This design was run with a modified .lib file in place of the original IHP SG13G2 PDK's. Gate delays, capacitances and power were changed (see the excerpt below), so these are not the results of the original IHP SG13G2. The PDK's .lef, .gds and wire RC files are unchanged.

## config.mk

```make
export PLATFORM = ihp-sg13g2
export DESIGN_NAME = risc16_pipe_core
export DESIGN_NICKNAME = d
export VERILOG_FILES = /design/src/rtl/risc16_pipe_core.sv
export SDC_FILE = /design/constraint.sdc
export NUM_CORES = 1
export LEC_CHECK = 0
export ABC_AREA = 0
export BUFFER_PORTS_ARGS = -buffer_cell sg13g2_buf_2
export CORE_MARGIN = 25
export CORE_UTILIZATION = 60
export DETAILED_ROUTE_END_ITERATION = 8
export GPL_TIMING_DRIVEN = 1
export LIB_FILES = /design/modified/sg13g2_stdcell_typ_1p20V_25C.lib
export PLACE_DENSITY = 0.77
export SLEW_MARGIN = 20
export SYNTH_ARGS = -nofsm -noshare
export SYNTH_HDL_FRONTEND = slang
export SYNTH_SLANG_ARGS = --single-unit
```

## constraint.sdc

```tcl
create_clock -name i_clk -period 3.2 [get_ports i_clk]
set_input_delay 0.32 -clock i_clk [delete_from_list [all_inputs] [get_ports i_clk]]
set_output_delay 0.32 -clock i_clk [all_outputs]
set_load 0.005 [all_outputs]
```

## src/rtl/risc16_pipe_core.sv

```systemverilog
// RiSC-16 five-stage in-order pipeline (IF/ID/EX/MEM/WB) with full EX forwarding,
// single-cycle load-use stall and EX-resolved branches (predict not-taken).

module risc16_regfile (
    input  logic        i_clk,
    input  logic        i_rst,
    input  logic        i_we,
    input  logic [2:0]  i_waddr,
    input  logic [15:0] i_wdata,
    input  logic [2:0]  i_raddr_a,
    input  logic [2:0]  i_raddr_b,
    input  logic [2:0]  i_raddr_c,
    output logic [15:0] o_rdata_a,
    output logic [15:0] o_rdata_b,
    output logic [15:0] o_rdata_c
);
    logic [15:0] r_memory [0:7];

    // r0 is hardwired to zero; a same-cycle WB write is visible to the reader
    function automatic logic [15:0] read_port(input logic [2:0] addr, input logic we,
                                              input logic [2:0] waddr, input logic [15:0] wdata,
                                              input logic [15:0] stored);
        logic [15:0] val;
        if (addr == 3'd0) begin
            val = 16'd0;
        end else if (we && (addr == waddr)) begin
            val = wdata;
        end else begin
            val = stored;
        end
        return val;
    endfunction

    assign o_rdata_a = read_port(i_raddr_a, i_we, i_waddr, i_wdata, r_memory[i_raddr_a]);
    assign o_rdata_b = read_port(i_raddr_b, i_we, i_waddr, i_wdata, r_memory[i_raddr_b]);
    assign o_rdata_c = read_port(i_raddr_c, i_we, i_waddr, i_wdata, r_memory[i_raddr_c]);

    // Register storage; writes to r0 are dropped
    always_ff @(posedge i_clk or negedge i_rst) begin
        if (!i_rst) begin
            for (int i = 0; i < 8; i++) begin
                r_memory[i] <= 16'd0;
            end
        end else if (i_we && (i_waddr != 3'd0)) begin
            r_memory[i_waddr] <= i_wdata;
        end
    end
endmodule

module risc16_pipe_core #(
    parameter logic [15:0] p_RESET_PC = 16'd0
) (
    input  logic        i_clk,
    input  logic        i_rst,
    input  logic [15:0] i_inst,
    output logic [15:0] o_pc,
    input  logic [15:0] i_mem_rd_data,
    output logic [15:0] o_mem_wr_data,
    output logic [15:0] o_mem_addr,
    output logic        o_mem_wr_en
);
    localparam logic [2:0] OP_ADD  = 3'd0;
    localparam logic [2:0] OP_ADDI = 3'd1;
    localparam logic [2:0] OP_NAND = 3'd2;
    localparam logic [2:0] OP_LUI  = 3'd3;
    localparam logic [2:0] OP_SW   = 3'd4;
    localparam logic [2:0] OP_LW   = 3'd5;
    localparam logic [2:0] OP_BEQ  = 3'd6;
    localparam logic [2:0] OP_JALR = 3'd7;

    function automatic logic writes_reg(input logic [2:0] op);
        return (op != OP_SW) && (op != OP_BEQ);
    endfunction

    // MEM (ALU result) wins over WB; r0 never forwarded
    function automatic logic [15:0] fwd(input logic [2:0] src, input logic [15:0] rf_val,
                                        input logic m_ok, input logic [2:0] m_dst, input logic [15:0] m_val,
                                        input logic w_ok, input logic [2:0] w_dst, input logic [15:0] w_val);
        logic [15:0] val;
        if (src == 3'd0) begin
            val = rf_val;
        end else if (m_ok && (m_dst == src)) begin
            val = m_val;
        end else if (w_ok && (w_dst == src)) begin
            val = w_val;
        end else begin
            val = rf_val;
        end
        return val;
    endfunction

    logic [15:0] pc_q, pc_d;
    logic        id_valid_q, id_valid_d, id_load_s;
    logic [15:0] id_inst_q, id_pc_q;
    logic        ex_valid_q, ex_valid_d;
    logic [15:0] ex_inst_q, ex_pc_q, ex_a_q, ex_b_q, ex_c_q;
    logic        mem_valid_q, mem_we_q;
    logic [2:0]  mem_op_q, mem_dst_q;
    logic [15:0] mem_result_q, mem_store_q, mem_npc_q;
    logic        r_valid_wb;
    logic [2:0]  wb_op_q, wb_dst_q;
    logic [15:0] wb_result_q, r_pc_wb;

    logic [2:0]  id_op_s, id_ra_s, id_rb_s, id_rc_s;
    logic [15:0] rf_a_s, rf_b_s, rf_c_s;
    logic        id_uses_ra_s, id_uses_rb_s, id_uses_rc_s, load_use_s;
    logic [2:0]  ex_op_s, ex_ra_s, ex_rb_s, ex_rc_s;
    logic [15:0] ex_simm_s, a_s, b_s, c_s, ex_result_s, ex_seq_s, ex_target_s, ex_npc_s;
    logic        redirect_s, mem_fwd_ok_s, wb_fwd_ok_s, wb_we_s;

    assign id_op_s = id_inst_q[15:13];
    assign id_ra_s = id_inst_q[12:10];
    assign id_rb_s = id_inst_q[9:7];
    assign id_rc_s = id_inst_q[2:0];
    assign id_uses_ra_s = (id_op_s == OP_SW) || (id_op_s == OP_BEQ);
    assign id_uses_rb_s = (id_op_s != OP_LUI);
    assign id_uses_rc_s = (id_op_s == OP_ADD) || (id_op_s == OP_NAND);
    assign load_use_s = id_valid_q && ex_valid_q && (ex_op_s == OP_LW) &&
                        ((id_uses_ra_s && (id_ra_s == ex_ra_s)) ||
                         (id_uses_rb_s && (id_rb_s == ex_ra_s)) ||
                         (id_uses_rc_s && (id_rc_s == ex_ra_s)));

    assign wb_we_s = r_valid_wb && writes_reg(wb_op_q);

    risc16_regfile regfile (
        .i_clk     (i_clk),
        .i_rst     (i_rst),
        .i_we      (wb_we_s),
        .i_waddr   (wb_dst_q),
        .i_wdata   (wb_result_q),
        .i_raddr_a (id_ra_s),
        .i_raddr_b (id_rb_s),
        .i_raddr_c (id_rc_s),
        .o_rdata_a (rf_a_s),
        .o_rdata_b (rf_b_s),
        .o_rdata_c (rf_c_s)
    );

    assign ex_op_s   = ex_inst_q[15:13];
    assign ex_ra_s   = ex_inst_q[12:10];
    assign ex_rb_s   = ex_inst_q[9:7];
    assign ex_rc_s   = ex_inst_q[2:0];
    assign ex_simm_s = {{9{ex_inst_q[6]}}, ex_inst_q[6:0]};
    assign ex_seq_s  = ex_pc_q + 16'd1;

    // A load in MEM has no data yet; the load-use stall covers that case
    assign mem_fwd_ok_s = mem_valid_q && writes_reg(mem_op_q) && (mem_op_q != OP_LW);
    assign wb_fwd_ok_s  = wb_we_s;
    assign a_s = fwd(ex_ra_s, ex_a_q, mem_fwd_ok_s, mem_dst_q, mem_result_q, wb_fwd_ok_s, wb_dst_q, wb_result_q);
    assign b_s = fwd(ex_rb_s, ex_b_q, mem_fwd_ok_s, mem_dst_q, mem_result_q, wb_fwd_ok_s, wb_dst_q, wb_result_q);
    assign c_s = fwd(ex_rc_s, ex_c_q, mem_fwd_ok_s, mem_dst_q, mem_result_q, wb_fwd_ok_s, wb_dst_q, wb_result_q);

    // EX datapath: ALU result doubles as the data address for SW/LW
    always_comb begin
        ex_result_s = 16'd0;
        case (ex_op_s)
            OP_ADD:  ex_result_s = b_s + c_s;
            OP_ADDI: ex_result_s = b_s + ex_simm_s;
            OP_NAND: ex_result_s = ~(b_s & c_s);
            OP_LUI:  ex_result_s = {ex_inst_q[9:0], 6'd0};
            OP_SW:   ex_result_s = b_s + ex_simm_s;
            OP_LW:   ex_result_s = b_s + ex_simm_s;
            OP_JALR: ex_result_s = ex_seq_s;
            default: ex_result_s = 16'd0;
        endcase
    end

    assign redirect_s  = ex_valid_q && (((ex_op_s == OP_BEQ) && (a_s == b_s)) || (ex_op_s == OP_JALR));
    assign ex_target_s = (ex_op_s == OP_JALR) ? b_s : (ex_seq_s + ex_simm_s);
    assign ex_npc_s    = redirect_s ? ex_target_s : ex_seq_s;

    // Front-end control: redirect flushes IF/ID, load-use freezes them
    always_comb begin
        pc_d       = pc_q + 16'd1;
        id_valid_d = 1'b1;
        id_load_s  = 1'b1;
        ex_valid_d = id_valid_q;
        if (redirect_s) begin
            pc_d       = ex_target_s;
            id_valid_d = 1'b0;
            ex_valid_d = 1'b0;
        end else if (load_use_s) begin
            pc_d       = pc_q;
            id_valid_d = id_valid_q;
            id_load_s  = 1'b0;
            ex_valid_d = 1'b0;
        end else begin
            pc_d       = pc_q + 16'd1;
            id_valid_d = 1'b1;
            id_load_s  = 1'b1;
            ex_valid_d = id_valid_q;
        end
    end

    // Pipeline registers for all stages
    always_ff @(posedge i_clk or negedge i_rst) begin
        if (!i_rst) begin
            pc_q         <= p_RESET_PC;
            id_valid_q   <= 1'b0;
            id_inst_q    <= 16'd0;
            id_pc_q      <= 16'd0;
            ex_valid_q   <= 1'b0;
            ex_inst_q    <= 16'd0;
            ex_pc_q      <= 16'd0;
            ex_a_q       <= 16'd0;
            ex_b_q       <= 16'd0;
            ex_c_q       <= 16'd0;
            mem_valid_q  <= 1'b0;
            mem_we_q     <= 1'b0;
            mem_op_q     <= 3'd0;
            mem_dst_q    <= 3'd0;
            mem_result_q <= 16'd0;
            mem_store_q  <= 16'd0;
            mem_npc_q    <= 16'd0;
            r_valid_wb   <= 1'b0;
            wb_op_q      <= 3'd0;
            wb_dst_q     <= 3'd0;
            wb_result_q  <= 16'd0;
            r_pc_wb      <= 16'd0;
        end else begin
            pc_q       <= pc_d;
            id_valid_q <= id_valid_d;
            if (id_load_s) begin
                id_inst_q <= i_inst;
                id_pc_q   <= pc_q;
            end
            ex_valid_q   <= ex_valid_d;
            ex_inst_q    <= id_inst_q;
            ex_pc_q      <= id_pc_q;
            ex_a_q       <= rf_a_s;
            ex_b_q       <= rf_b_s;
            ex_c_q       <= rf_c_s;
            mem_valid_q  <= ex_valid_q;
            mem_we_q     <= ex_valid_q && (ex_op_s == OP_SW);
            mem_op_q     <= ex_op_s;
            mem_dst_q    <= ex_ra_s;
            mem_result_q <= ex_result_s;
            mem_store_q  <= a_s;
            mem_npc_q    <= ex_npc_s;
            r_valid_wb   <= mem_valid_q;
            wb_op_q      <= mem_op_q;
            wb_dst_q     <= mem_dst_q;
            wb_result_q  <= (mem_op_q == OP_LW) ? i_mem_rd_data : mem_result_q;
            r_pc_wb      <= mem_npc_q;
        end
    end

    assign o_pc          = pc_q;
    assign o_mem_addr    = mem_result_q;
    assign o_mem_wr_data = mem_store_q;
    assign o_mem_wr_en   = mem_we_q;
endmodule

```

## ihp-sg13g2_excerpts/config.mk

```make
# From ihp-sg13g2/config.mk (excerpt)
# A value set with ?= is a default, which the design's own settings replace.
export DONT_USE_CELLS += \
sg13g2_lgcp_1 \
sg13g2_sighold \
sg13g2_slgcp_1 \
sg13g2_dfrbp_2
export CORE_MARGIN ?= 17.5
export PLACE_DENSITY ?= 0.65
export MIN_ROUTING_LAYER    ?= Metal2
export MAX_ROUTING_LAYER    ?= Metal5
```

## ihp-sg13g2_excerpts/tech.lef

```lef
# From ihp-sg13g2/lef/sg13g2_tech.lef (excerpt)
LAYER Metal1
  TYPE ROUTING ;
  DIRECTION HORIZONTAL ;
  PITCH 0.42 ;
  WIDTH 0.16 ;
END Metal1
LAYER Metal2
  TYPE ROUTING ;
  DIRECTION VERTICAL ;
  PITCH 0.48 ;
  WIDTH 0.20 ;
END Metal2
LAYER Metal3
  TYPE ROUTING ;
  DIRECTION HORIZONTAL ;
  PITCH 0.42 ;
  WIDTH 0.20 ;
END Metal3
LAYER Metal4
  TYPE ROUTING ;
  DIRECTION VERTICAL ;
  PITCH 0.48 ;
  WIDTH 0.20 ;
END Metal4
LAYER Metal5
  TYPE ROUTING ;
  DIRECTION HORIZONTAL ;
  PITCH 0.42 ;
  WIDTH 0.20 ;
END Metal5
# From ihp-sg13g2/lef/sg13g2_stdcell.lef (excerpt)
SITE CoreSite
  CLASS CORE ;
  SIZE 0.48 BY 3.78 ;
END CoreSite
```

## ihp-sg13g2_excerpts/setRC.tcl

```tcl
# From ihp-sg13g2/setRC.tcl (excerpt)
# Resistance in kohm and capacitance in pF, per um of wire. Final timing uses extracted values instead.
set_layer_rc -layer Metal2 -resistance 2.53519E-03 -capacitance 1.69121E-04
set_layer_rc -layer Metal3 -resistance 1.54329E-03 -capacitance 1.82832E-04
set_layer_rc -layer Metal4 -resistance 6.31424E-04 -capacitance 1.66454E-04
set_layer_rc -layer Metal5 -resistance 6.84051E-04 -capacitance 8.57431E-05
set_wire_rc -signal -resistance 2.07259E-03 -capacitance 1.73072E-04
set_wire_rc -clock -resistance 2.48603E-03 -capacitance 1.44812E-04
```

## ihp-sg13g2_excerpts/modified/cells.lib

```liberty
/* Modified .lib (not the original IHP SG13G2 values) */
/* Excerpt of the modified library that the flow read. It holds, for a selection of cell families,
   the type with the most total area after synthesis of the first run. Some cells of the worst setup
   path after layout of the first run are included. Some of that path's arcs have their delay table,
   with only the index points near the path's slews and loads. Of an arc's conditions, only those
   that set its delay on the path are kept. The other tables are samples, cut to their first index
   points. Everything else is left out. */
/* /design/modified/sg13g2_stdcell_typ_1p20V_25C.lib (modified) */
library (sg13g2_stdcell_typ_1p20V_25C) {
  delay_model : table_lookup;
  capacitive_load_unit (1,pf);
  leakage_power_unit : "1pW";
  time_unit : "1ns";
  voltage_unit : "1V";
  nom_voltage : 1.2;
  power_lut_template (POWER_7x7ds1) {
    variable_1 : input_transition_time;
    variable_2 : total_output_net_capacitance;
  }
  lu_table_template (TIMING_DELAY_7x7ds1) {
    variable_1 : input_net_transition;
    variable_2 : total_output_net_capacitance;
  }
  power_lut_template (passive_POWER_7x1ds1) {
    variable_1 : input_transition_time;
  }
  cell (sg13g2_a21oi_1) {
    area : 9.072;
    cell_leakage_power : 153.399;
    pin (Y) {
      direction : "output";
      function : "!((A1*A2)+B1)";
    }
    pin (A1) {
      direction : "input";
      capacitance : 0.00403865;
    }
    pin (A2) {
      direction : "input";
      capacitance : 0.00408632;
    }
    pin (B1) {
      direction : "input";
      capacitance : 0.00385691;
    }
  }
  cell (sg13g2_a21oi_2) {
    area : 14.5152;
    pin (Y) {
      direction : "output";
      function : "!((A1*A2)+B1)";
      timing () {
        related_pin : "A2";
        timing_sense : negative_unate;
        timing_type : combinational;
        cell_rise (TIMING_DELAY_7x7ds1) {
          index_1 ("0.0186, 0.0966");
          index_2 ("0.001, 0.0468");
          values ( \
            "0.0499755, 0.182009", \
            "0.0769776, 0.214479" \
          );
        }
      }
    }
    pin (A1) {
      direction : "input";
      capacitance : 0.00778947;
    }
    pin (A2) {
      direction : "input";
      capacitance : 0.00814758;
    }
    pin (B1) {
      direction : "input";
      capacitance : 0.00755775;
    }
  }
  cell (sg13g2_and2_1) {
    area : 9.072;
    cell_leakage_power : 216.048;
    pin (X) {
      direction : "output";
      function : "(A*B)";
      timing () {
        related_pin : "A";
        timing_sense : positive_unate;
        timing_type : combinational;
        cell_rise (TIMING_DELAY_7x7ds1) {
          index_1 ("0.0186, 0.0966, 0.174");
          index_2 ("0.001, 0.0234");
          values ( \
            "0.0457453, 0.0932066", \
            "0.0679562, 0.116089", \
            "0.0825316, 0.131235" \
          );
        }
      }
    }
    pin (A) {
      direction : "input";
      capacitance : 0.00343246;
    }
    pin (B) {
      direction : "input";
      capacitance : 0.00342376;
    }
  }
  cell (sg13g2_buf_1) {
    area : 7.2576;
    cell_leakage_power : 167.682;
    pin (X) {
      direction : "output";
      function : "A";
      timing () {
        related_pin : "A";
        timing_sense : positive_unate;
        timing_type : combinational;
        cell_rise (TIMING_DELAY_7x7ds1) {
          index_1 ("0.0186, 0.0966, 0.174, 0.3294");
          index_2 ("0.0234, 0.039, 0.0648, 0.108");
          values ( \
            "0.0899457, 0.123935, 0.180039, 0.273756", \
            "0.116398, 0.150443, 0.206458, 0.300319", \
            "0.133208, 0.167188, 0.223298, 0.317033", \
            "0.158109, 0.192025, 0.247882, 0.341507" \
          );
        }
      }
      internal_power () {
        related_pin : "A";
        rise_power (POWER_7x7ds1) {
          index_1 ("0.0186, 0.0966");
          index_2 ("0.001, 0.0234");
          values ( \
            "0.00360008, 0.00385838", \
            "0.00342912, 0.00364084" \
          );
        }
      }
    }
    pin (A) {
      direction : "input";
      capacitance : 0.00199178;
    }
  }
  cell (sg13g2_dfrbpq_1) {
    area : 48.9888;
    cell_leakage_power : 673.881;
    pin (Q) {
      direction : "output";
      function : "IQ";
      timing () {
        related_pin : "CLK";
        timing_sense : non_unate;
        timing_type : rising_edge;
        cell_rise (TIMING_DELAY_7x7ds1) {
          index_1 ("0.0186, 0.0966, 0.174");
          index_2 ("0.001, 0.0234");
          values ( \
            "0.168817, 0.23928", \
            "0.209394, 0.280478", \
            "0.237116, 0.30807" \
          );
        }
      }
    }
    pin (CLK) {
      direction : "input";
      capacitance : 0.0026035;
      internal_power () {
        rise_power (passive_POWER_7x1ds1) {
          index_1 ("0.0186, 0.0966, 0.174");
          values ( \
            "0.00718042, 0.00692933, 0.00694648" \
          );
        }
      }
    }
    pin (D) {
      direction : "input";
      capacitance : 0.00133444;
    }
    pin (RESET_B) {
      direction : "input";
      capacitance : 0.00478146;
    }
    ff (IQ,IQN) {
      clear : "RESET_B'";
      clocked_on : "CLK";
      next_state : "D";
    }
  }
  cell (sg13g2_inv_1) {
    area : 5.4432;
    cell_leakage_power : 58.593;
    pin (Y) {
      direction : "output";
      function : "!(A)";
      timing () {
        related_pin : "A";
        timing_sense : negative_unate;
        timing_type : combinational;
        cell_rise (TIMING_DELAY_7x7ds1) {
          index_1 ("0.0186, 0.0966");
          index_2 ("0.001, 0.0234");
          values ( \
            "0.013984, 0.0577299", \
            "0.0270867, 0.0866177" \
          );
        }
      }
    }
    pin (A) {
      direction : "input";
      capacitance : 0.00255203;
    }
  }
  cell (sg13g2_mux2_1) {
    area : 18.144;
    cell_leakage_power : 374.435;
    pin (X) {
      direction : "output";
      function : "(!S*A0)+(S*A1)";
      timing () {
        related_pin : "S";
        timing_sense : negative_unate;
        timing_type : combinational;
        when : "(A0 * !A1)";
        cell_rise (TIMING_DELAY_7x7ds1) {
          index_1 ("0.0186, 0.0966");
          index_2 ("0.001, 0.0234");
          values ( \
            "0.0855159, 0.136755", \
            "0.110159, 0.161475" \
          );
        }
      }
      internal_power () {
        related_pin : "S";
        rise_power (POWER_7x7ds1) {
          index_1 ("0.0186, 0.0966");
          index_2 ("0.001, 0.0234");
          values ( \
            "0.00662604, 0.00690388", \
            "0.00655936, 0.00682311" \
          );
        }
      }
    }
    pin (A0) {
      direction : "input";
      capacitance : 0.00250249;
    }
    pin (A1) {
      direction : "input";
      capacitance : 0.00259615;
    }
    pin (S) {
      direction : "input";
      capacitance : 0.00454528;
    }
  }
  cell (sg13g2_nand2_1) {
    area : 7.2576;
    cell_leakage_power : 82.0581;
    pin (Y) {
      direction : "output";
      function : "!(A*B)";
    }
    pin (A) {
      direction : "input";
      capacitance : 0.00253962;
    }
    pin (B) {
      direction : "input";
      capacitance : 0.00262075;
    }
  }
  cell (sg13g2_nand3_1) {
    area : 9.072;
    pin (Y) {
      direction : "output";
      function : "!(A*B*C)";
      timing () {
        related_pin : "A";
        timing_sense : negative_unate;
        timing_type : combinational;
        cell_fall (TIMING_DELAY_7x7ds1) {
          index_1 ("0.0186, 0.0966, 0.174");
          index_2 ("0.001, 0.0234");
          values ( \
            "0.038658, 0.158614", \
            "0.0610901, 0.191031", \
            "0.0753572, 0.22205" \
          );
        }
      }
    }
    pin (A) {
      direction : "input";
      capacitance : 0.0025342;
    }
    pin (B) {
      direction : "input";
      capacitance : 0.00264835;
    }
    pin (C) {
      direction : "input";
      capacitance : 0.00262167;
    }
  }
  cell (sg13g2_nor2_1) {
    area : 7.2576;
    cell_leakage_power : 124.385;
    pin (Y) {
      direction : "output";
      function : "!(A+B)";
    }
    pin (A) {
      direction : "input";
      capacitance : 0.00370963;
    }
    pin (B) {
      direction : "input";
      capacitance : 0.00356125;
    }
  }
  cell (sg13g2_nor3_1) {
    area : 9.072;
    pin (Y) {
      direction : "output";
      function : "!(A+B+C)";
      timing () {
        related_pin : "A";
        timing_sense : negative_unate;
        timing_type : combinational;
        cell_rise (TIMING_DELAY_7x7ds1) {
          index_1 ("0.0186, 0.0966, 0.174");
          index_2 ("0.001, 0.0234, 0.039");
          values ( \
            "0.0545043, 0.195677, 0.292621", \
            "0.0726614, 0.215119, 0.312366", \
            "0.0836884, 0.230525, 0.327924" \
          );
        }
      }
    }
    pin (A) {
      direction : "input";
      capacitance : 0.0036734;
    }
    pin (B) {
      direction : "input";
      capacitance : 0.00368716;
    }
    pin (C) {
      direction : "input";
      capacitance : 0.00353649;
    }
  }
  cell (sg13g2_o21ai_1) {
    area : 9.072;
    cell_leakage_power : 231.751;
    pin (Y) {
      direction : "output";
      function : "!((A1+A2)*B1)";
      timing () {
        related_pin : "A2";
        timing_sense : negative_unate;
        timing_type : combinational;
        cell_fall (TIMING_DELAY_7x7ds1) {
          index_1 ("0.0186, 0.0966");
          index_2 ("0.001, 0.0234, 0.039, 0.0648");
          values ( \
            "0.0401088, 0.136346, 0.201817, 0.310138", \
            "0.0638169, 0.172116, 0.238432, 0.34699" \
          );
        }
      }
    }
    pin (A1) {
      direction : "input";
      capacitance : 0.00350641;
    }
    pin (A2) {
      direction : "input";
      capacitance : 0.00347422;
    }
    pin (B1) {
      direction : "input";
      capacitance : 0.00333802;
    }
  }
  cell (sg13g2_or2_1) {
    area : 9.072;
    cell_leakage_power : 205.662;
    pin (X) {
      direction : "output";
      function : "(A+B)";
      timing () {
        related_pin : "A";
        timing_sense : positive_unate;
        timing_type : combinational;
        cell_rise (TIMING_DELAY_7x7ds1) {
          index_1 ("0.0186, 0.0966, 0.174");
          index_2 ("0.001, 0.0234, 0.039");
          values ( \
            "0.0400204, 0.0868621, 0.1177", \
            "0.0664066, 0.11362, 0.144495", \
            "0.0834229, 0.131253, 0.162099" \
          );
        }
      }
    }
    pin (A) {
      direction : "input";
      capacitance : 0.00219719;
    }
    pin (B) {
      direction : "input";
      capacitance : 0.00204444;
    }
  }
  cell (sg13g2_xnor2_1) {
    area : 14.5152;
    cell_leakage_power : 247.354;
    pin (Y) {
      direction : "output";
      function : "!(A^B)";
    }
    pin (A) {
      direction : "input";
      capacitance : 0.0059591;
    }
    pin (B) {
      direction : "input";
      capacitance : 0.00539361;
    }
  }
  cell (sg13g2_xor2_1) {
    area : 14.5152;
    pin (X) {
      direction : "output";
      function : "(A^B)";
      timing () {
        related_pin : "B";
        timing_sense : positive_unate;
        timing_type : combinational;
        when : "!A";
        cell_rise (TIMING_DELAY_7x7ds1) {
          index_1 ("0.0186, 0.0966");
          index_2 ("0.001, 0.0234");
          values ( \
            "0.0658757, 0.178945", \
            "0.0934349, 0.208416" \
          );
        }
      }
    }
    pin (A) {
      direction : "input";
      capacitance : 0.00608999;
    }
    pin (B) {
      direction : "input";
      capacitance : 0.00544375;
    }
  }
}
```

# results with the modified .lib
**The excerpt's cells in the synthesized netlist of the first run**

Cells by type:

| library cell | count | area (um^2) |
|---|---|---|
| dfrbpq_1 | 304 | 14892.6 |
| mux2_1 | 284 | 5152.9 |
| buf_1 | 258 | 1872.5 |
| xnor2_1 | 85 | 1233.8 |
| nor2_1 | 148 | 1074.1 |
| nand2_1 | 134 | 972.5 |
| a21oi_1 | 107 | 970.7 |
| o21ai_1 | 77 | 698.5 |
| nor3_1 | 71 | 644.1 |
| xor2_1 | 33 | 479.0 |
| nand3_1 | 32 | 290.3 |
| and2_1 | 23 | 208.7 |
| inv_1 | 37 | 201.4 |
| or2_1 | 16 | 145.2 |
| a21oi_2 | 5 | 72.6 |
| other types (22) | 312 | 4980.3 |
| all cells | 1926 | 33889.1 |

**Worst setup path after layout of the first run, arc by arc**

Extracted parasitics: loads include the wires, and delays are computed at the effective capacitance, not at the whole load.

- Path kind: register -> register
- Launch clock arrival: 0.2200 ns

Arc by arc:

| library cell | pins | edges | input wire delay (ns) | slew at the input (ns) | load (pF) | cell delay (ns) |
|---|---|---|---|---|---|---|
| dfrbpq_1 | CLK->Q | rise->rise | 0.0000 | 0.0193 | 0.0114 | 0.2019 |
| nand2_2 | B->Y | rise->fall | 0.0000 | 0.0598 | 0.0179 | 0.0751 |
| a21oi_2 | A2->Y | fall->rise | 0.0002 | 0.0587 | 0.0459 | 0.1950 |
| nand4_1 | A->Y | rise->fall | 0.0015 | 0.2061 | 0.0301 | 0.3245 |
| a21oi_1 | A2->Y | fall->rise | 0.0001 | 0.3170 | 0.0043 | 0.1431 |
| o21ai_1 | A2->Y | rise->fall | 0.0000 | 0.0914 | 0.0367 | 0.2254 |
| buf_1 | A->X | fall->fall | 0.0011 | 0.2410 | 0.0270 | 0.1441 |
| mux2_1 | S->X | fall->rise | 0.0002 | 0.0714 | 0.0109 | 0.1248 |
| xor2_1 | B->X | rise->rise | 0.0001 | 0.0444 | 0.0135 | 0.1381 |
| nand3_1 | C->Y | rise->fall | 0.0003 | 0.1342 | 0.0100 | 0.1318 |
| nor3_1 | A->Y | fall->rise | 0.0002 | 0.0959 | 0.0056 | 0.1020 |
| nand3_1 | A->Y | rise->fall | 0.0001 | 0.0818 | 0.0112 | 0.1152 |
| a21oi_1 | A2->Y | fall->rise | 0.0003 | 0.1046 | 0.0104 | 0.1399 |
| buf_1 | A->X | rise->rise | 0.0001 | 0.1172 | 0.0310 | 0.1374 |
| buf_1 | A->X | rise->rise | 0.0002 | 0.1034 | 0.0249 | 0.1210 |
| buf_1 | A->X | rise->rise | 0.0002 | 0.0842 | 0.0395 | 0.1471 |
| mux2_1 | S->X | rise->fall | 0.0006 | 0.1296 | 0.0028 | 0.1378 |

- Arrival time: 2.8296 ns
- Required time: 3.2952 ns
- Setup slack: 0.4657 ns

# results with the modified .lib
==> results.yml, run 1 <==
outcome:
  status: "complete, no violations"
job:
  max_cap_viol_count: 0
clocking:
  cts_setup_buffers: 0
  cts.hold.buffers_added: 0
  clk_latency_ns: 0.23
  htreeDepth: 3
  cts_buffers: 47
  cts.path.max_buffers: 3
  ctsResizeCount: 0
  clock_sinks: 304
  cts_tree: "done"
  clk_pin_slew_worst_paths_ns: 0.02
  cts_root_buffer: "buf_8"
floorplanning:
  die_height_um: 288
  die_area_um2: 82800
  row_count: 62
  n_tap_cell: 0
  die_w_um: 288
  coreArea_um2: 55600
  start_util_pct: 61.0
  boundaryPins: 83
place:
  io_buffers: 82
  gp_routability_congestion: 0.565
  hpwl_um: 56500
  dp_slack_ns: 0.510
sta:
  max_freq_mhz: 366
  drv_fanout: 0
  setup_viol: 0
  period_minus_slack_ns: 2.73
  rsz0062_at_grt: "false"
  tns_ns: 0
  hold_viol_final: 0
  min_period_over_period_pct: 85.4
  skew_ns: 0.00682
  tightest_slew_ns: 0.892
  drv_slew: 0
  whs_ns: 0.217
  slew_headroom_pct: 64.4
  timing.final.ws_setup_ns: 0.466
min_path:
  worstHoldEndpoint: "ex_pc_q[0]"
  worstHoldPathType: "register to register"
  min-delay-start: "id_pc_q[0]"
  holdPathStages: 0
yosys:
  yosysTopAreaCell: "dfrbpq_1"
  ys_types: 37
  synth_area_um2: 33900
  yosysWarnings: 1
  synth-main-ff-cell: "dfrbpq_1"
  synth.area.top_cells: "dfrbpq_1 44%, mux2_1 15%, buf_1 5.5%"
  synth_top_cell_area_share_pct: 43.9
  syn_nets: 1960
  synthCells: 1926
  avgSynthCellArea_um2: 17.6
  seq_area_frac_synth_pct: 43.9
  synth_seq_cells: 304
drt:
  ant_nets: 0
  drcViolationCount: 0
  drt_wl_total_um: 72800
  avgRoutedWirePerCell_um: 37.2
  dr.pass1.iters: 5
  viasPerCell: 7.48
  drt_iter0_drc: 1298
  vias: 14700
global_route:
  grt_pass1_wl_um: 109000
  grtUsagemetal3_pct: 18.0
  gr-max-usage-layer: "Metal2"
  grt.metal2_usage_pct: 27.6
  grt_pass1_vias: 14600
  grt_antenna_before_repair: 0
  globalRoute.totalOverflow: 0
  grt_max_degree: 9
  use_metal4_pct: 0.650
  grt_usage_pct: 11.3
setup_path:
  critPathKind: "register to register"
  critPathBufInv: 4
  endpoint_kind: "register"
  critPathMostFrequentCell: "buf_1"
  cp.required_ns: 3.30
  regToRegSetupSlack_ns: 0.47
  crit_family: "simple AND/OR/NAND/NOR gates"
  worstRegToRegCells: 16
  r2r_start: "mem_op_q[0]"
  reg2reg_to: "o_pc[13]"
  cpPeakStageDelay_ns: 0.32
  crit_arrival_ns: 2.83
  cp_max_fo: 8
  start_kind: "register"
  slowest_stage: "nand4_1"
  worstPathCellList: "nand2_2 > a21oi_2 > nand4_1 > a21oi_1 > o21ai_1 > buf_1 > mux2_1 > xor2_1 > nand3_1 > nor3_1 > nand3_1 > a21oi_1 > buf_1 > buf_1 > buf_1 > mux2_1"
final_layout:
  drive_gt1_share_pct: 7.50
  syn_to_final_growth_pct: 5.20
  insertedDiodeCount: 0
  finalNetCount: 1993
pwr:
  power_mw: 11.6
  ir_drop_mv: 6.05
  p_leak_nw: 2540
  p_per_area_nw_per_um2: 326
[registers in the layout (all words and copies together) (netlist names), 2 cells and up]
signal            cells
id_inst_q            16
ex_a_q               16
o_mem_wr_data        16
ex_b_q               16
regfile.r_memory    112
ex_inst_q            16
wb_op_q               2
o_mem_addr           16
wb_result_q          16
ex_pc_q              16
mem_op_q              3
wb_dst_q              3
mem_dst_q             3
ex_c_q               16
id_pc_q              16
o_pc                 16
[cells in the final DEF (no fill, tap or decap), types with 30 or more instances in the layout]
cell,Yosys,routed
dfrbpq_1,304,304
mux2_1,284,284
buf_1,258,204
nor2_1,148,148
nand2_1,134,134
a21oi_1,107,107
xnor2_1,85,85
buf_2,25,84
o21ai_1,77,77
nor3_1,71,71
a22oi_1,54,54
mux4_1,48,48
buf_16,1,40
inv_1,37,37
nor2b_1,35,35
xor2_1,33,33
nand3_1,32,32
a221oi_1,30,30
[cell families (layout without fill, tap and decap cells)]
| family | Yosys count | in the layout | share of synthesized area (%) |
|---|---|---|---|
| xor gates and xnor gates | 118 | 118 | 5.05 |
| AOI/OAI and AO/OA | 291 | 291 | 8.83 |
| and+or+nand+nor | 540 | 540 | 13.6 |
| muxes | 332 | 332 | 20.6 |
| buffers and inverters | 341 | 374 | 7.99 |
| DFF | 304 | 304 | 43.9 |
[power by group]
| part | switching (mW) | total, mW | internal (mW) |
|---|---|---|---|
| Sequential | 1.06 | 5.71 | 4.65 |
| Combinational | 2.08 | 3.60 | 1.52 |
| Clock | 1.05 | 2.32 | 1.27 |
[layout make-up]
cell class              instances  area [µm²]
fillers                      2598       19900
multi-input cells            1281       16300
flip-flops and latches        304       14900
repair buffers                288        2240
clock buffers                  49        2030
inverters                      37         201
[metrics by stage]
step | std cells | util, % | instance area [µm²]
floorplan | 1926 | - | 33900
global placement | 1910 | 60.5 | 33600
detailed placement | 1910 | 60.5 | 33600
CTS | 1959 | 64.2 | 35700
global route | 1959 | 64.2 | 35700
finish | 1959 | 64.2 | 35700
[synth_stat cells (10+ instances only)]
cell type / instances
xor2_1: 33
mux2_1: 284
buf_1: 258
dfrbpq_1: 304
buf_4: 12
xnor2_1: 85
nor2_1: 148
a221oi_1: 30
a21oi_1: 107
nand2b_1: 15
nor3_1: 71
nand2_1: 134
buf_2: 25
nor4_1: 10
a22oi_1: 54
mux4_1: 48
nand3_1: 32
and2_1: 23
inv_1: 37
nand4_1: 18
nor2b_1: 35
o21ai_1: 77
a21o_1: 18
or2_1: 16
[worst max-delay path by stage]
| stage | from | end | cells after the start |
|---|---|---|---|
| floorplan | wb_dst_q[2] | o_mem_addr[9] | 18 |
| global placement | mem_op_q[0] | o_pc[13] | 16 |
| detailed placement | mem_op_q[0] | o_pc[13] | 16 |
| CTS | mem_op_q[0] | o_pc[13] | 16 |
| global route | mem_op_q[0] | o_pc[11] | 17 |
| finish | mem_op_q[0] | o_pc[13] | 16 |
[metal layers]
metal / wire length (µm) / vias to the layer above
Metal1: - / 6950
Metal2: 35800 / 6948
Metal3: 32200 / 732
Metal4: 4630 / 21
Metal5: 126 / -
Power figures use the tool's default switching activity.
==> run 2: changes to the inputs <==
Settings changed: CAP_MARGIN from default to 5, CELL_PAD_IN_SITES_DETAIL_PLACEMENT from default to 0, CELL_PAD_IN_SITES_GLOBAL_PLACEMENT from default to 1, CORE_UTILIZATION 60 to 55, PLACE_DENSITY 0.77 to 0.84, SYNTH_HIERARCHICAL from default to 1.
# results with the modified .lib
==> results.yml, run 2 <==
global_route:
  grt_antenna_before_repair: 0
  grt_pass1_wl_um: 113000
  globalRoute.totalOverflow: 0
  grt_max_degree: 9
  grt_usage_pct: 10.9
  grt_pass1_vias: 14700
final_layout:
  stdcell_count: 1987
  layout_commonest_cell: "mux2_1"
  syn_to_final_growth_pct: 5.62
  multi_input_area_um2: 16600
  insertedDiodeCount: 0
  final_cell_area_um2: 36000
  fillers: 3070
  layout_common_cells: "310 x mux2_1, 304 x dfrbpq_1, 206 x buf_1"
  finalNetCount: 2021
  largest_register: "regfile/r_memory"
  largest_reg_flops: 112
  drive_gt1_share_pct: 8.15
  regArea_um2: 14900
yosys:
  syn_nets: 1850
  synth_common_cells: "310 x mux2_1, 304 x dfrbpq_1, 124 x nand2_1, 115 x nor2_1, 84 x xnor2_1"
  synth-main-ff-cell: "dfrbpq_1"
  synthCells: 1816
  synth_seq_cells: 304
  seq_area_frac_synth_pct: 43.7
  synth_top_cell_area_share_pct: 43.7
  synth.area.top_cells: "dfrbpq_1 44%, mux2_1 17%, xnor2_1 3.6%"
  yosysTopAreaCell: "dfrbpq_1"
  synth.most_common_cell: "mux2_1"
  avgSynthCellArea_um2: 18.8
  ys_types: 39
  synth_area_um2: 34100
  yosysWarnings: 4
clocking:
  cts_buffers: 47
  cts_setup_buffers: 0
  ctsResizeCount: 0
  cts.path.max_buffers: 3
  htreeDepth: 3
  clk_latency_ns: 0.22
  cts_tree: "done"
  clk_pin_slew_worst_paths_ns: 0.02
  clock_sinks: 304
  cts.hold.buffers_added: 0
  cts_root_buffer: "buf_8"
setup_path:
  endpoint_kind: "register"
  cpPeakStageDelay_ns: 0.29
  crit_arrival_ns: 2.93
  critPathBufInv: 3
  slowest_stage: "dfrbpq_1"
  critPathKind: "register to register"
  worstPathCellList: "xnor2_1 > nand3_1 > o21ai_1 > a21oi_1 > nor2_1 > buf_2 > mux2_1 > xnor2_1 > nand4_1 > nor4_1 > o21ai_1 > buf_2 > buf_1 > a21oi_1 > a22oi_1"
  crit_family: "simple AND/OR/NAND/NOR gates"
  start_kind: "register"
  cp.required_ns: 3.28
  cp_max_fo: 7
floorplanning:
  start_util_pct: 55.9
  coreArea_um2: 61000
  die_height_um: 299
  die_w_um: 299
  die_area_um2: 89300
  row_count: 65
  boundaryPins: 83
  n_tap_cell: 0
place:
  placed_area_um2: 34000
  hpwl_um: 59900
  place_inst: 1938
  io_buffers: 82
  gp_routability_congestion: 0.517
  dp_slack_ns: 0.412
sta:
  min_period_over_period_pct: 88.9
  timing.final.ws_setup_ns: 0.355
  drv_fanout: 0
  hold_viol_final: 0
  max_freq_mhz: 351
  tightest_slew_ns: 0.522
  period_minus_slack_ns: 2.85
  skew_ns: 0.00686
  slew_headroom_pct: 79.2
  drv_slew: 0
  setup_viol: 0
  tns_ns: 0
  rsz0062_at_grt: "false"
job:
  max_cap_viol_count: 0
pwr:
  p_per_area_nw_per_um2: 324
  ir_drop_mv: 10.3
  p_leak_nw: 3100
drt:
  drcViolationCount: 0
  ant_nets: 0
  avgRoutedWirePerCell_um: 38.4
  vias: 15000
  dr.pass1.iters: 5
  drt_iter0_drc: 1166
  drt_wl_total_um: 76300
  viasPerCell: 7.53
outcome:
  status: "complete, no violations"
min_path:
  worstHoldPathType: "register to register"
## run 2: area by class of cell
type	instances	area share [%]
Multi-Input combinational cell	1308	46.1
Sequential cell	304	41.4
Timing Repair Buffer	292	6.32
Clock buffer	49	5.63
Inverter	34	0.514
## run 2: report_power, final
part,switching [mW],total [mW],internal [mW]
Clock,1.02,2.30,1.27
Combinational,2.02,3.56,1.54
Sequential,1.11,5.80,4.69
## run 2: cell families after synthesis
kind of cell | synth area share [%]
buffers and inverters | 7.55
AO/OA/AOI/OAI | 7.92
AND/OR/NAND/NOR | 16.2
XOR/XNOR | 4.90
multiplexers | 19.8
flip-flops | 43.7
## run 2: routing by layer
metal	track usage (%)	wire, µm	up-vias
Metal5	0	88	-
Metal3	16.0	31300	645
Metal1	-	-	7090
Metal4	0.465	4940	10
Metal2	28.7	40000	7227
## run 2: path summary, 6_finish.rpt
kind | start | end | slack [ns] | cells past startpoint
max | ex_inst_q[11] | o_pc[9] | 0.35 | 15
min | id_pc_q[4] | ex_pc_q[4] | 0.22 | 0
max reg2reg | ex_inst_q[11] | o_pc[9] | 0.35 | 15
min reg2reg | id_pc_q[4] | ex_pc_q[4] | 0.22 | 0
max in group asynchronous | i_rst | id_pc_q[13] | 2.04 | 6
min in group asynchronous | i_rst | id_inst_q[12] | 0.33 | 1
## run 2: through the flow
| step | hold slack, ns | power [mW] | util, % |
|---|---|---|---|
| finish | 0.218 | 11.7 | 59.0 |
| global route | 0.221 | 12.3 | 59.0 |
| CTS | 0.221 | 11.6 | 59.0 |
| detailed placement | 0.213 | 9.31 | 55.7 |
| global placement | 0.212 | 9.22 | 55.7 |
| floorplan | 0.206 | 7.98 | - |
==> run 3: changes to the inputs <==
Settings changed: CORE_UTILIZATION 55 to 56, CTS_BUF_LIST from default to sg13g2_buf_4 sg13g2_buf_8, PLACE_DENSITY 0.84 to 0.86.
# results with the modified .lib
==> results.yml, run 3 (synthesis results as in run 2) <==
outcome:
  status: "complete, no violations"
drt:
  avgRoutedWirePerCell_um: 38.4
  drt_iter0_drc: 1238
  wl_metal4_um: 5790
  drt_wl_total_um: 76200
  vias: 15000
  ant_nets: 0
  drcViolationCount: 0
  wl_metal2_um: 38800
  dr.pass1.iters: 5
  wl_metal3_um: 31500
  routed.top_layer: "Metal5"
  viasPerCell: 7.53
final_layout:
  insertedDiodeCount: 0
  syn_to_final_growth_pct: 3.07
  final_core_util_pct: 59.1
  largest_register: "regfile/r_memory"
  finalNetCount: 2017
  multi_input_area_um2: 16600
  largest_reg_flops: 112
  fillers: 3037
  final_cell_area_um2: 35100
  regArea_um2: 14900
  layout_commonest_cell: "mux2_1"
  layout_common_cells: "310 x mux2_1, 304 x dfrbpq_1, 204 x buf_1"
  drive_gt1_share_pct: 8.16
floorplanning:
  die_area_um2: 88000
  n_tap_cell: 0
  die_height_um: 297
  start_util_pct: 57.3
  die_w_um: 297
  boundaryPins: 83
  coreArea_um2: 59500
  row_count: 64
pwr:
  p_switching_mw: 4.07
  p_comb_share_pct: 32.7
  internal_power_mw: 6.96
  seqPwrFrac_pct: 52.3
  ir_drop_mv: 8.50
  clock_power_share_pct: 14.9
  power_mw: 11.0
  p_sw_share_pct: 36.9
  p_per_area_nw_per_um2: 314
  p_leak_nw: 2980
min_path:
  worstHoldPathType: "register to register"
setup_path:
  cp.required_ns: 3.28
  crit_arrival_ns: 2.84
  cp_max_fo: 8
  regToRegSetupSlack_ns: 0.43
  endpoint_kind: "register"
  start_kind: "register"
  critPathKind: "register to register"
sta:
  min_period_over_period_pct: 86.4
  setup_viol: 0
  max_freq_mhz: 362
  drv_fanout: 0
  tightest_slew_ns: 0.536
  period_minus_slack_ns: 2.77
  skew_ns: 0.0132
  tns_ns: 0
  hold_viol_final: 0
  slew_headroom_pct: 78.6
  timing.final.ws_setup_ns: 0.435
  drv_slew: 0
  rsz0062_at_grt: "false"
global_route:
  grt_pass1_wl_um: 113000
  grt_antenna_before_repair: 0
  grt_pass1_vias: 14700
  grt_max_degree: 9
  grt_usage_pct: 11.0
  globalRoute.totalOverflow: 0
place:
  gp_routability_congestion: 0.549
  io_buffers: 82
  placed_area_um2: 33900
  hpwl_um: 60800
  dp_slack_ns: 0.521
clocking:
  clk_latency_ns: 0.22
  cts.path.max_buffers: 3
  cts_root_buffer: "buf_8"
  cts.hold.buffers_added: 0
  clock_sinks: 304
  cts_setup_buffers: 0
  htreeDepth: 3
  cts_tree: "done"
  cts_buffers: 48
  ctsResizeCount: 0
  clk_pin_slew_worst_paths_ns: 0.02
job:
  max_cap_viol_count: 0
-- run 3: cell type report --
class / instances / area share (%)
flip-flops and latches: 304 / 42.4
multi-input cells: 1308 / 47.3
repair buffers: 287 / 6.36
clock buffers: 50 / 3.36
clock inverters: 3 / 0.0568
inverters: 34 / 0.527
-- run 3: metrics by stage --
stage,cells,hold WS [ns]
after CTS,1986,0.219
after detailed placement,1933,0.213
after floorplan,1816,0.206
after global placement,1933,0.210
final,1986,0.218
after global routing,1986,0.222
-- run 3: worst max-delay path, stage by stage, from the launching register on --
cell      delay (ns)
dfrbpq_1        0.35
xnor2_1         0.15
and3_2          0.12
nand2_1         0.17
nand2b_1        0.14
o21ai_1         0.36
a21o_1          0.16
nand4_1         0.10
or4_1           0.16
nor4_1          0.31
o21ai_1         0.28
buf_1           0.13
buf_1           0.11
nor2_1          0.06
a21oi_1         0.04
-- run 3: path summary, 6_finish.rpt --
check / cells past startpoint / start / end
max in group asynchronous: 5 / i_rst / ex_inst_q[6]
min: 0 / id_pc_q[15] / ex_pc_q[15]
max reg2reg: 14 / wb_dst_q[0] / o_pc[13]
max: 14 / wb_dst_q[0] / o_pc[13]
min reg2reg: 0 / id_pc_q[15] / ex_pc_q[15]
min in group asynchronous: 1 / i_rst / regfile/r_memory[62]
-- run 3: metal layers --
layer,vias to the layer above,GRT usage [%]
Metal1,7077,-
Metal2,7148,28.4
Metal3,718,16.2
Metal4,12,0.843
Metal5,-,0
-- run 3: power groups by stage --
stage / combinational, mW / clock [mW] / sequential [mW]
3_3_place_gp: 3.48 / 0 / 5.73
2_1_floorplan: 2.76 / 0 / 5.22
6_report: 3.61 / 1.65 / 5.77
5_1_grt: 3.96 / 1.80 / 5.94
4_1_cts: 3.57 / 1.65 / 5.77
3_5_place_dp: 3.55 / 0 / 5.78
